$ cat src/rtl/bp_pkg.sv
// Shared branch-predictor definitions: counter encodings and default table geometry.
package bp_pkg;

   typedef logic [1:0] ctr_t;

   // 2-bit saturating counter encodings; MSB is the predicted direction
   localparam ctr_t SNT = 2'b00;
   localparam ctr_t WNT = 2'b01;
   localparam ctr_t WT  = 2'b10;
   localparam ctr_t ST  = 2'b11;

   // Counters come out of reset strongly taken
   localparam ctr_t CNT_RESET = ST;

   localparam int unsigned BP_INDEX_W = 8;
   localparam int unsigned BP_GHR_W   = 8;

endpackage : bp_pkg

$ cat src/rtl/pht_counter_next.sv
// Next-state function of a 2-bit saturating direction counter.
module pht_counter_next
   import bp_pkg::*;
(
   input  logic [1:0] state_i,
   input  logic       taken_i,
   output logic [1:0] state_o
);

   // Move one step toward the resolved direction, saturating at the ends
   always_comb begin
      state_o = state_i;
      case (state_i)
         ST:      state_o = taken_i ? ST : WT;
         WT:      state_o = taken_i ? ST : WNT;
         WNT:     state_o = taken_i ? WT : SNT;
         SNT:     state_o = taken_i ? WNT : SNT;
         default: state_o = state_i;
      endcase
   end

endmodule : pht_counter_next

$ cat src/rtl/pht_gshare_predictor.sv
// Gshare pattern history table: 1-cycle lookup, backend counter updates,
// speculative global history with checkpoint recovery on mispredict.
module pht_gshare_predictor
   import bp_pkg::*;
#(
   parameter int unsigned PC_W    = 32,
   parameter int unsigned INDEX_W = BP_INDEX_W,
   parameter int unsigned GHR_W   = BP_GHR_W
) (
   input  logic               clk,
   input  logic               resetn,

   input  logic               lk_valid_i,
   input  logic [PC_W-1:0]    lk_pc_i,

   output logic               pred_valid_o,
   output logic               pred_taken_o,
   output logic [INDEX_W-1:0] pred_index_o,
   output logic [GHR_W-1:0]   pred_ghr_o,

   input  logic               upd_valid_i,
   input  logic [INDEX_W-1:0] upd_index_i,
   input  logic               upd_taken_i,
   input  logic               upd_mispredict_i,
   input  logic [GHR_W-1:0]   upd_ghr_i
);

   localparam int unsigned DEPTH = 1 << INDEX_W;

   ctr_t               cnt_q [DEPTH];
   logic [GHR_W-1:0]   ghr_q, ghr_d;

   logic               pred_valid_q, pred_valid_d;
   logic               pred_taken_q, pred_taken_d;
   logic [INDEX_W-1:0] pred_index_q, pred_index_d;
   logic [GHR_W-1:0]   pred_ghr_q,   pred_ghr_d;

   logic [INDEX_W-1:0] lk_idx_c;
   ctr_t               upd_cur_c;
   ctr_t               upd_next_c;
   ctr_t               lk_cnt_c;
   logic               recover_c;
   logic               lk_fire_c;
   logic               bypass_c;

   // PC bits outside the index field and the checkpoint MSB never reach the table
   logic               unused_bits_c;
   assign unused_bits_c = ^{lk_pc_i[PC_W-1:INDEX_W+2], lk_pc_i[1:0], upd_ghr_i[GHR_W-1]};

   // Gshare index: word-aligned PC bits folded with the speculative history
   assign lk_idx_c = lk_pc_i[INDEX_W+1:2] ^ INDEX_W'(ghr_q);

   // Update path read-modify-write
   assign upd_cur_c = cnt_q[upd_index_i];

   pht_counter_next u_counter_next (
      .state_i (upd_cur_c),
      .taken_i (upd_taken_i),
      .state_o (upd_next_c)
   );

   // Mispredict recovery squashes any lookup in the same cycle
   assign recover_c = upd_valid_i & upd_mispredict_i;
   assign lk_fire_c = lk_valid_i & ~recover_c;

   // Write-first: a same-cycle update to the looked-up entry is visible to the lookup
   assign bypass_c = upd_valid_i && (upd_index_i == lk_idx_c);
   assign lk_cnt_c = bypass_c ? upd_next_c : cnt_q[lk_idx_c];

   // Next history and prediction register contents
   always_comb begin
      ghr_d        = ghr_q;
      pred_valid_d = lk_fire_c;
      pred_taken_d = pred_taken_q;
      pred_index_d = pred_index_q;
      pred_ghr_d   = pred_ghr_q;

      if (lk_fire_c) begin
         pred_taken_d = lk_cnt_c[1];
         pred_index_d = lk_idx_c;
         pred_ghr_d   = ghr_q;
      end

      if (recover_c) begin
         ghr_d = {upd_ghr_i[GHR_W-2:0], upd_taken_i};
      end else if (lk_fire_c) begin
         ghr_d = {ghr_q[GHR_W-2:0], lk_cnt_c[1]};
      end
   end

   // Counter table; an update coinciding with reset is discarded
   always_ff @(posedge clk) begin
      if (!resetn) begin
         for (int unsigned i = 0; i < DEPTH; i++) begin
            cnt_q[i] <= CNT_RESET;
         end
      end else if (upd_valid_i) begin
         cnt_q[upd_index_i] <= upd_next_c;
      end
   end

   // History and prediction output registers
   always_ff @(posedge clk) begin
      if (!resetn) begin
         ghr_q        <= '0;
         pred_valid_q <= 1'b0;
         pred_taken_q <= 1'b0;
         pred_index_q <= '0;
         pred_ghr_q   <= '0;
      end else begin
         ghr_q        <= ghr_d;
         pred_valid_q <= pred_valid_d;
         pred_taken_q <= pred_taken_d;
         pred_index_q <= pred_index_d;
         pred_ghr_q   <= pred_ghr_d;
      end
   end

   assign pred_valid_o = pred_valid_q;
   assign pred_taken_o = pred_taken_q;
   assign pred_index_o = pred_index_q;
   assign pred_ghr_o   = pred_ghr_q;

endmodule : pht_gshare_predictor

$ cat config.mk
export PLATFORM = asap7
export DESIGN_NAME = pht_gshare_predictor
export DESIGN_NICKNAME = d
export VERILOG_FILES = /design/src/rtl/bp_pkg.sv /design/src/rtl/pht_counter_next.sv /design/src/rtl/pht_gshare_predictor.sv
export SDC_FILE = /design/constraint.sdc
export NUM_CORES = 1
export LEC_CHECK = 0
export ABC_AREA = 1
export BUFFER_PORTS_ARGS = -buffer_cell BUFx4_ASAP7_75t_R
export CAP_MARGIN = 20
export CORE_ASPECT_RATIO = 1.1
export CORE_MARGIN = 3
export CORE_UTILIZATION = 40
export CORNER = BC
export CTS_CLUSTER_SIZE = 12
export DETAILED_ROUTE_END_ITERATION = 7
export PLACE_DENSITY = 0.66
export SYNTH_ARGS = -nofsm -noshare
export SYNTH_HDL_FRONTEND = slang
export SYNTH_SLANG_ARGS = --single-unit
$ cat constraint.sdc
# times in ps, capacitances in fF
create_clock -name clk -period 695 [get_ports clk]
set_input_delay 139 -clock clk [delete_from_list [all_inputs] [get_ports clk]]
set_output_delay 139 -clock clk [all_outputs]
set_load 2 [all_outputs]
==> results of run 1 <==
-- power groups by stage --
stage | sequential (mW) | clock [mW] | combinational, mW
global route | 1.18 | 1.18 | 0.751
floorplan | 1.21 | 0 | 0.633
detailed placement | 1.22 | 0 | 0.718
finish | 1.18 | 1.14 | 0.731
CTS | 1.18 | 1.14 | 0.719
global placement | 1.22 | 0 | 0.718
-- cell usage after synthesis (2+ instances only) --
master,n,area [um^2]
XNOR2x2,5,0.802
AND3x1,131,11.5
NOR2x1,806,70.5
AOI22x1,360,52.5
AO21x1,90,7.87
XOR2x2,11,1.76
DFFHQNx1,538,157
BUFx6f,35,5.10
OAI22x1,15,2.19
BUFx12f,4,1.05
AND2x2,196,17.1
BUFx3,59,5.16
BUFx4f,18,2.10
AND2x4,3,0.437
AO22x1,4,0.525
OA21x2,229,23.4
AOI21x1,199,23.2
NOR2x2,2,0.292
OR5x1,2,0.233
INVx2,3,0.175
NAND2x2,5,0.729
BUFx2,177,12.9
AO32x1,6,0.700
BUFx4,3,0.306
INVx1,320,14.0
NOR3x1,2,0.321
AOI211x1,12,2.10
NAND2x1,249,21.8
OAI21x1,392,45.7
BUFx5,2,0.233
-- placed cells by master (no fill, tap or decap), drive strengths merged --
master,count
INV,325
OR5,2
AO21,90
OAI21,392
NOR2,808
AO22,4
OA21,229
XNOR2,5
AND3,131
XOR2,11
AOI211,12
DFFHQN,538
NOR3,2
AO32,6
OAI22,15
NAND2,254
AOI21,199
AND2,199
BUF,180
AOI22,360
-- logic make-up after synthesis --
group | Yosys count | share of synthesized area (%)
and+or+nand+nor | 1396 | 25.5
AOI/OAI and AO/OA | 1307 | 32.8
buffers and inverters | 623 | 8.56
DFF | 538 | 32.6
xor gates and xnor gates | 16 | 0.533
-- through the flow --
| stage | util [%] | area, um^2 | hold slack (ps) |
|---|---|---|---|
| 3_5_place_dp | 40.3 | 479 | 36.2 |
| 5_1_grt | 41.7 | 495 | 37.2 |
| 6_report | 41.7 | 495 | 36.6 |
| 3_3_place_gp | 40.3 | 478 | 36.2 |
| 4_1_cts | 41.7 | 495 | 36.8 |
| 2_1_floorplan | - | 482 | 35.4 |
-- layout make-up --
cell class | instances | area, um^2
Inverter | 325 | 14.4
Timing Repair Buffer | 126 | 14.0
Sequential cell | 538 | 157
Fill cell | 5814 | 692
Multi-Input combinational cell | 2719 | 284
Clock buffer | 54 | 16.4
Tap cell | 333 | 9.71
-- routing by layer --
layer	up-vias	global-route usage (%)	share of wire (%)
M1	12600	-	-
M2	19800	21.3	38
M3	2080	19.1	50
M4	187	2.24	11
M5	0	1.29	1.9
M6	0	0	0
M7	-	0	0
-- state kept, by name (all words and copies together) (netlist names) --
| name | cells |
|---|---|
| pred_ghr_o | 8 |
| pred_valid_o | 1 |
| ghr_q | 8 |
| cnt_q | 512 |
| pred_taken_o | 1 |
| pred_index_o | 8 |
-- worst register-to-register path: stages, from the launching register on --
cell,delay [ps]
DFFHQNx1,41
XNOR2x2,43
INVx2,98
BUFx6f,36
OAI21x1,40
NOR2x1,12
OAI21x1,10
NOR2x1,16
OAI21x1,13
AOI21x1,15
OAI21x1,9
AOI21x1,15
OAI21x1,14
AOI21x1,14
-- path summary, 6_finish.rpt --
| path | endpoint | slack [ps] | cells after the start |
|---|---|---|---|
| setup / recovery | cnt_q[99][0] | 140 | 17 |
| hold / removal | cnt_q[100][1] | 37 | 1 |
| setup reg to reg | ghr_q[0] | 302 | 13 |
| hold reg to reg | cnt_q[100][1] | 37 | 1 |
==> run summary, run 1 <==
DP Cell Count -> 4041
status -> finished, final reports clean
CTS max path bufs -> 3
via/cell ratio -> 8.46
WL M3 -> 6.48 mm
synthesis-to-finish area growth -> 2.79%
share of layout cells above drive strength 1 -> 17.0%
Pwr Density -> 6150 mW/mm^2
Post-CTS Hold Buffers -> 0
wire length on M4 -> 1.39 mm
area of the mapped netlist -> 482 um^2
Die X -> 39.1 um
Worst-Skew Late Latency -> 80 ps
CP max stage delay -> 46 ps
FP Rows -> 133
Slew Viols, Final -> 0
Sw Ratio -> 32.4%
total power -> 3.05 mW
Top Ports -> 72
M2 wire length -> 4.93 mm
critical path required time -> 759 ps
Hold Fails Final Rpt -> 0
H-tree Lvls -> 2
crit path cell chain -> BUFx4, INVx5, NOR2x2, BUFx3, AOI22x1, AOI21x1, NOR2x1, AOI21x1, NOR2x1, AOI21x1, NOR2x1, NAND2x2, NAND2x1, OA21x2, BUFx24, NAND2x1, OA21x2
Synth Warn # -> 1
Synthesized Nets -> 3934
Syn Area/Cell -> 0.124 um^2
RSZ-0062 raised after global routing -> no
Main synth FF type -> DFFHQNx1
vias in the first global route -> 30200
pre-CTS setup slack -> 91.6 ps
Post-route DRC -> 0
buffers added on ports -> 46
Max transition margin -> 28.3%
async set-or-reset flop fraction in the synthesized netlist -> 0%
Fmax -> 1800 MHz
Slew @ Worst Pin -> 229 ps
first-pass GRT wire length -> 18.7 mm
r2r startpoint -> ghr_q[2]
layout net count -> 3814
Psw -> 0.987 mW
Critical Path Sink Type -> register
Hold Startpoint -> cnt_q[100][1]
DRT antenna net count -> 0
die area -> 0.00166 mm^2
initial core utilization -> 40.6%
Sum Neg Setup Slack -> 0 ps
internal power -> 2.06 mW
clock sinks -> 538
Tcrit/Tclk final -> 79.8%
Post-Route WL -> 13.0 mm
DR iter-0 viols -> 511
final setup fails -> 0
critical path class -> primary input to register
Ant. Diodes -> 0
hpwl dp -> 7.88 mm
Worst-path clk slew -> 10 ps
post-CTS setup buffers -> 0
largest net degree at the start of global routing -> 95
CTS-repair resized insts -> 0
placer congestion estimate -> 0.586
Seq/Total Area, Yosys -> 32.6%
crit-path max FO -> 94
Die H -> 42.4 um
Yosys cell types -> 32
Seq cells post-synth -> 538
CTS tree -> built
Slowest cell on crit path -> NOR2x2
total of max-cap violations -> 0
core region area -> 0.00119 mm^2
GRT Util Overall -> 9.12%
Lkg Pwr -> 320 nW
DRT Pass-1 Iters -> 5
Hold Crit Class -> register to register
post-layout min period -> 555 ps
Root Driver -> BUFx8
via count -> 34700
critical path arrival -> 618 ps
Logic pwr share -> 24.0%
crit path from -> upd_index_i[1]
Num CTS Buffers -> 50
critical path's top delay family -> buffers and inverters
Syn Inst Count -> 3880
remaining global-route overflow -> 0
worst setup margin -> 140 ps
Seq pwr share -> 38.7%
type of origin of the critical path -> primary input
WL/cell -> 3.18 um
VDD IR max -> 3.10 mV
CP Buf/Inv Count -> 4
clk_skew -> 10.4 ps
power share of the clock group -> 37.3%
Finished Layout Cells -> 4095
Note: power is estimated with default switching activity, not from simulation.
==> run 2: changes to the inputs <==
PLACE_DENSITY = 0.68   (was 0.66)
clock period = 500 ps   (was 695 ps; I/O delays follow)
==> run 2 against run 1 <==
Power rose by 40%. Die area is the same. Clock skew is 0.76 ps higher. Clock power rose by 39%. Global-route usage barely moved. Combinational power grew 45%. Utilization is 0.81 points higher. Flip-flop and latch count did not move. Critical path type unchanged.
==> run summary, run 2 (synthesized netlist as in run 1, its figures left out) <==
Root Driver -> BUFx8
Seq pwr share -> 38.3% (-0.4 points)
Num CTS Buffers -> 50 (unchanged)
crit path cell chain -> BUFx4, INVx5, BUFx6f, OAI21x1, AOI21x1, NOR2x1, AOI21x1, NOR2x1, AOI21x1, NOR2x1, NAND2x2, NAND2x1, OA21x2, BUFx6f, BUFx3, NAND2x1, OA21x2
most common cell after layout, fill and taps aside -> NOR2x1
DR iter-0 viols -> 543 (+6.3%)
Sw Ratio -> 32.2% (-0.17 points)
WL/cell -> 3.10 um (-2.6%)
die area -> 0.00166 mm^2 (unchanged)
reg-to-reg endpoint -> ghr_q[0]
Tcrit/Tclk final -> 85.5%
Worst-Skew Late Latency -> 80 ps (about the same)
first-pass GRT wire length -> 18.7 mm (+0.19%)
synthesis-to-finish area growth -> 4.78%
end-of-flow core utilization -> 42.5% (+0.81 points)
Post-CTS Hold Buffers -> 0 (unchanged)
CTS tree -> built
Filler cells -> 5835 (+0.36%)
type of origin of the critical path -> primary input
Worst-path clk slew -> 10 ps (about the same)
critical path arrival -> 492 ps (-126 ps)
power share of the clock group -> 36.9% (-0.4 points)
via/cell ratio -> 8.33 (-1.5%)
DRT antenna net count -> 0 (unchanged)
placer congestion estimate -> 0.597 (+2.0%)
Worst Hold End -> cnt_q[100][1]
Top Ports -> 72 (unchanged)
Post-Route WL -> 13.0 mm (-0.41%)
r2r startpoint -> ghr_q[0]
Sum Neg Setup Slack -> 0 ps (unchanged)
Finished Layout Cells -> 4185 (+2.2%)
critical path required time -> 564 ps (-195 ps)
DP Cell Count -> 4131 (+2.2%)
via count -> 34900 (+0.65%)
H-tree Lvls -> 2 (unchanged)
Ant. Diodes -> 0 (unchanged)
CP max stage delay -> 30 ps (-15 ps)
CTS-repair resized insts -> 0 (unchanged)
remaining global-route overflow -> 0 (unchanged)
Hold Startpoint -> cnt_q[100][1]
Pwr Density -> 8470 mW/mm^2 (+38%)
clk_skew -> 11.1 ps (+0.759 ps)
buffers added on ports -> 46 (unchanged)
Top reg by flops -> cnt_q
critical path's top delay family -> buffers and inverters
FF-to-FF path depth -> 12 (-1)
Post-route DRC -> 0 (unchanged)
status -> finished, final reports clean
CP Buf/Inv Count -> 5 (+1)
DRT Pass-1 Iters -> 4 (-1)
Psw -> 1.38 mW (+40%)
share of layout cells above drive strength 1 -> 19.0% (+1.9 points)
Lkg Pwr -> 329 nW (+2.6%)
critical path class -> primary input to register
Critical Path Sink Type -> register
RSZ-0062 raised after global routing -> no
Reg2Reg Setup Slack -> 110 ps (-192 ps)
Max transition margin -> 2.77% (-26 points)
GRT Util Overall -> 9.11% (about the same)
cell area after layout -> 505 um^2 (+1.9%)
CTS max path bufs -> 3 (unchanged)
Die H -> 42.4 um (unchanged)
Die X -> 39.1 um (unchanged)
layout net count -> 3904 (+2.4%)
FP Rows -> 133 (unchanged)
Slew @ Worst Pin -> 311 ps (+81.7 ps)
largest net degree at the start of global routing -> 74 (-22%)
vias in the first global route -> 30600 (+1.5%)
total of max-cap violations -> 0 (unchanged)
Hold Fails Final Rpt -> 0 (unchanged)
VDD IR max -> 4.02 mV (+30%)
post-layout min period -> 428 ps
Slew Viols, Final -> 0 (unchanged)
number of flip-flops in the largest register -> 512 (unchanged)
commonest cells after routing, fill and taps aside -> NOR2x1, DFFHQNx1, OAI21x1, AOI22x1, INVx1
Fmax -> 2340 MHz
hpwl dp -> 8.54 mm (+8.4%)
Slowest cell on crit path -> OA21x2
Min-Delay Path Depth -> 1 (unchanged)
initial core utilization -> 40.6% (unchanged)
internal power -> 2.90 mW (+41%)
crit-path max FO -> 32 (-66%)
core region area -> 0.00119 mm^2 (unchanged)
post-CTS setup buffers -> 0 (unchanged)
Post-DP Area -> 488 um^2 (+2.0%)
clock sinks -> 538 (unchanged)
final setup fails -> 0 (unchanged)
Hold Crit Class -> register to register
Logic pwr share -> 24.8% (+0.8 points)
-- run 2: cell count changes in the layout (fill, tap and decap cells not counted) --
| cell | previous run | this run |
|---|---|---|
| BUFx24 | 1 | 0 |
| BUFx16f | 49 | 48 |
| BUFx3 | 48 | 100 |
| BUFx6f | 30 | 70 |
-- run 2: layout make-up --
| type | instances | area, um^2 | share of cell area, % |
|---|---|---|---|
| clock buffer | 54 | 16.4 | 3.25 |
| inverter | 325 | 14.4 | 2.86 |
| multi-input combinational | 2719 | 284 | 56.2 |
| sequential | 538 | 157 | 31.1 |
| tap | 333 | 9.71 | 1.92 |
| timing repair buffer | 216 | 23.6 | 4.68 |
-- run 2: power by group through the flow --
stage | registers (mW) | clock network, mW | logic (mW)
after global routing | 1.64 | 1.63 | 1.09
after CTS | 1.64 | 1.58 | 1.05
after floorplan | 1.69 | 0 | 0.880
after detailed placement | 1.69 | 0 | 1.04
final | 1.64 | 1.58 | 1.06
after global placement | 1.69 | 0 | 1.04
-- run 2: through the flow --
| step | setup WS, ps | total power [mW] | hold slack (ps) |
|---|---|---|---|
| global route | 73.5 | 4.36 | 37.5 |
| detailed placement | 20.1 | 2.73 | 36.2 |
| CTS | 106 | 4.26 | 36.7 |
| floorplan | 125 | 2.57 | 35.4 |
| global placement | 19.8 | 2.73 | 36.1 |
| finish | 72.3 | 4.28 | 36.8 |
-- run 2: routing by layer --
layer	part of all wire (%)	GRT usage [%]	routed length [um]	vias to the layer above
M7	0.023	0	3	-
M6	0.11	0	14	2
M5	2.5	1.67	330	4
M4	12	2.23	1510	219
M3	49	19.1	6430	2153
M2	36	21.0	4700	19700
M1	-	-	-	12800
-- run 2: worst max path at each step --
stage | cells past startpoint | from | endpoint | slack [ps]
global route | 16 | upd_index_i[1] | cnt_q[129][1] | 74
detailed placement | 17 | upd_index_i[1] | cnt_q[17][0] | 20
finish | 17 | upd_index_i[1] | cnt_q[17][0] | 72
CTS | 17 | upd_index_i[1] | cnt_q[17][0] | 106
floorplan | 21 | upd_index_i[0] | cnt_q[138][0] | 125
global placement | 17 | upd_index_i[1] | cnt_q[17][0] | 20
==> run 3: changes to the inputs <==
CTS_BUF_LIST = BUFx8_ASAP7_75t_R   (was default)
==> run 3 against run 2 <==
Count of clock-buffer cells in the layout increased by 38. Non-clock buffer count stayed put. Largest cell class unchanged. Die area did not move. Flip-flop and latch count unchanged. Clock skew is 4.5 ps lower. Fmax fell by 1.4%. Clock power shrank 6%. First-iteration DRC count increased by 1.8%. Critical endpoint is now cnt_q[12][0]. Critical path depth is the same. Register-to-register slack improved by 10 ps.
==> run summary, run 3 (synthesized netlist as in run 1, its figures left out) <==
Num CTS Buffers -> 66 (+32%)
Hold Crit Class -> register to register
via/cell ratio -> 8.24 (-1.1%)
status -> finished, final reports clean
FF-to-FF path depth -> 12 (unchanged)
Hold Fails Final Rpt -> 0 (unchanged)
Slew Viols, Final -> 0 (unchanged)
critical path's top delay family -> buffers and inverters
post-CTS setup buffers -> 0 (unchanged)
RSZ-0062 raised after global routing -> no
CP Buf/Inv Count -> 5 (unchanged)
total power -> 4.17 mW (-2.5%)
final setup fails -> 0 (unchanged)
synthesis-to-finish area growth -> 4.98%
share of layout cells above drive strength 1 -> 19.9% (+0.94 points)
Root Driver -> BUFx8
remaining global-route overflow -> 0 (unchanged)
die area -> 0.00166 mm^2 (unchanged)
Die H -> 42.4 um (unchanged)
Top Ports -> 72 (unchanged)
crit-path max FO -> 32 (unchanged)
critical path arrival -> 495 ps (+3 ps)
crit path cell chain -> BUFx4, INVx5, BUFx6f, OAI21x1, AOI21x1, NOR2x1, AOI21x1, NOR2x1, AOI21x1, NOR2x1, NAND2x2, NAND2x1, OA21x2, BUFx6f, BUFx3, NAND2x1, OA21x2
CTS max path bufs -> 3 (unchanged)
Worst-Skew Late Latency -> 72 ps (-8 ps)
type of origin of the critical path -> primary input
GRT Util Overall -> 9.17% (+0.052 points)
initial core utilization -> 40.6% (unchanged)
Post-CTS Hold Buffers -> 0 (unchanged)
Die X -> 39.1 um (unchanged)
wire length on M4 -> 1.53 mm (+1.6%)
commonest cells after routing, fill and taps aside -> NOR2x1, DFFHQNx1, OAI21x1, AOI22x1, INVx1
DRT antenna net count -> 0 (unchanged)
FP Rows -> 133 (unchanged)
total of max-cap violations -> 0 (unchanged)
Critical Path Sink Type -> register
power share of the clock group -> 35.4% (-1.5 points)
Pwr Density -> 8250 mW/mm^2 (-2.7%)
Post-Route WL -> 13.0 mm (+0.28%)
Sum Neg Setup Slack -> 0 ps (unchanged)
Sw Ratio -> 32.8% (+0.53 points)
buffers added on ports -> 46 (unchanged)
hpwl dp -> 8.54 mm (unchanged)
Seq pwr share -> 39.2% (+0.9 points)
Slew @ Worst Pin -> 284 ps (-26.8 ps)
VDD IR max -> 2.28 mV (-43%)
CTS tree -> built
core region area -> 0.00119 mm^2 (unchanged)
critical path class -> primary input to register
Levels on crit path -> 17 (unchanged)
clk_skew -> 6.67 ps (-4.45 ps)
layout net count -> 3920 (+0.41%)
WL M3 -> 6.42 mm (-0.17%)
DRT Pass-1 Iters -> 5 (+1)
Ant. Diodes -> 0 (unchanged)
first-pass GRT wire length -> 18.8 mm (+0.37%)
H-tree Lvls -> 3 (+1)
Slowest cell on crit path -> OA21x2
Post-route DRC -> 0 (unchanged)
most common cell after layout, fill and taps aside -> NOR2x1
M2 wire length -> 4.74 mm (+0.66%)
largest net degree at the start of global routing -> 74 (unchanged)
CTS-repair resized insts -> 0 (unchanged)
Worst-path clk slew -> 12 ps (+2 ps)
number of flip-flops in the largest register -> 512 (unchanged)
Tcrit/Tclk final -> 86.8% (+1.2 points)
via count -> 35000 (+0.36%)
Psw -> 1.37 mW (-0.92%)
internal power -> 2.80 mW (-3.3%)
WL/cell -> 3.07 um (-1.1%)
Logic pwr share -> 25.4% (+0.6 points)
post-layout min period -> 434 ps (+6.25 ps)
Fmax -> 2300 MHz (-1.4%)
CP max stage delay -> 31 ps (about the same)
vias in the first global route -> 30800 (+0.54%)
Filler cells -> 5886 (+0.87%)
Lkg Pwr -> 327 nW (-0.56%)
DR iter-0 viols -> 553 (+1.8%)
Min-Delay Path Depth -> 1 (unchanged)
clock sinks -> 538 (unchanged)
Max transition margin -> 11.1% (+8.4 points)
critical path required time -> 561 ps (-3 ps)
Top reg by flops -> cnt_q
placer congestion estimate -> 0.597 (unchanged)
run 3: worst reg2reg max path, stage by stage, from the launching register on:
cell	delay [ps]
DFFHQNx1	47
XOR2x2	41
BUFx6f	26
AOI211x1	134
NOR2x1	16
NOR2x1	13
NOR2x1	13
OAI21x1	11
AOI21x1	16
OAI21x1	9
AOI21x1	13
OAI21x1	13
AOI21x1	16
run 3: worst paths after layout:
kind | endpoint | startpoint | slack, ps
min reg2reg | cnt_q[176][1] | cnt_q[176][1] | 37
max reg2reg | ghr_q[0] | ghr_q[0] | 120
min | cnt_q[176][1] | cnt_q[176][1] | 37
max | cnt_q[12][0] | upd_index_i[1] | 66
run 3: power by group through the flow:
stage | Clock [mW] | Combinational [mW] | Sequential, mW
after floorplan | 0 | 0.880 | 1.69
after detailed placement | 0 | 1.04 | 1.69
after global routing | 1.53 | 1.09 | 1.63
final | 1.48 | 1.06 | 1.63
after CTS | 1.47 | 1.05 | 1.64
after global placement | 0 | 1.04 | 1.69
run 3: metrics by stage:
step	hold WS [ps]	area (um^2)	setup WS (ps)	util (%)	std cells
6_report	36.8	506	66.0	42.6	4245
5_1_grt	37.5	506	69.4	42.6	4245
4_1_cts	36.7	506	103	42.6	4245
3_5_place_dp	36.2	488	20.1	41.2	4131
3_3_place_gp	36.1	488	19.8	41.2	4131
2_1_floorplan	35.4	482	125	-	3880
run 3: metal layers:
metal  vias to the layer above  share of wire [%]  global-route usage, %
M1                       12900                  -                      -
M2                       19700                 36                   21.1
M3                        2218                 49                   19.0
M4                         210                 12                   2.14
M5                           4                2.6                   1.94
M6                           0                  0                      0
M7                           -                  0                      0
run 3: area by class of cell:
cell class,instances,area (um^2),share of cell area [%]
sequential,538,157,31.0
timing repair buffer,216,23.6,4.68
multi-input combinational,2719,284,56.1
tap,333,9.71,1.92
clock inverter,22,1.22,0.242
clock buffer,92,16.1,3.18
inverter,325,14.4,2.85
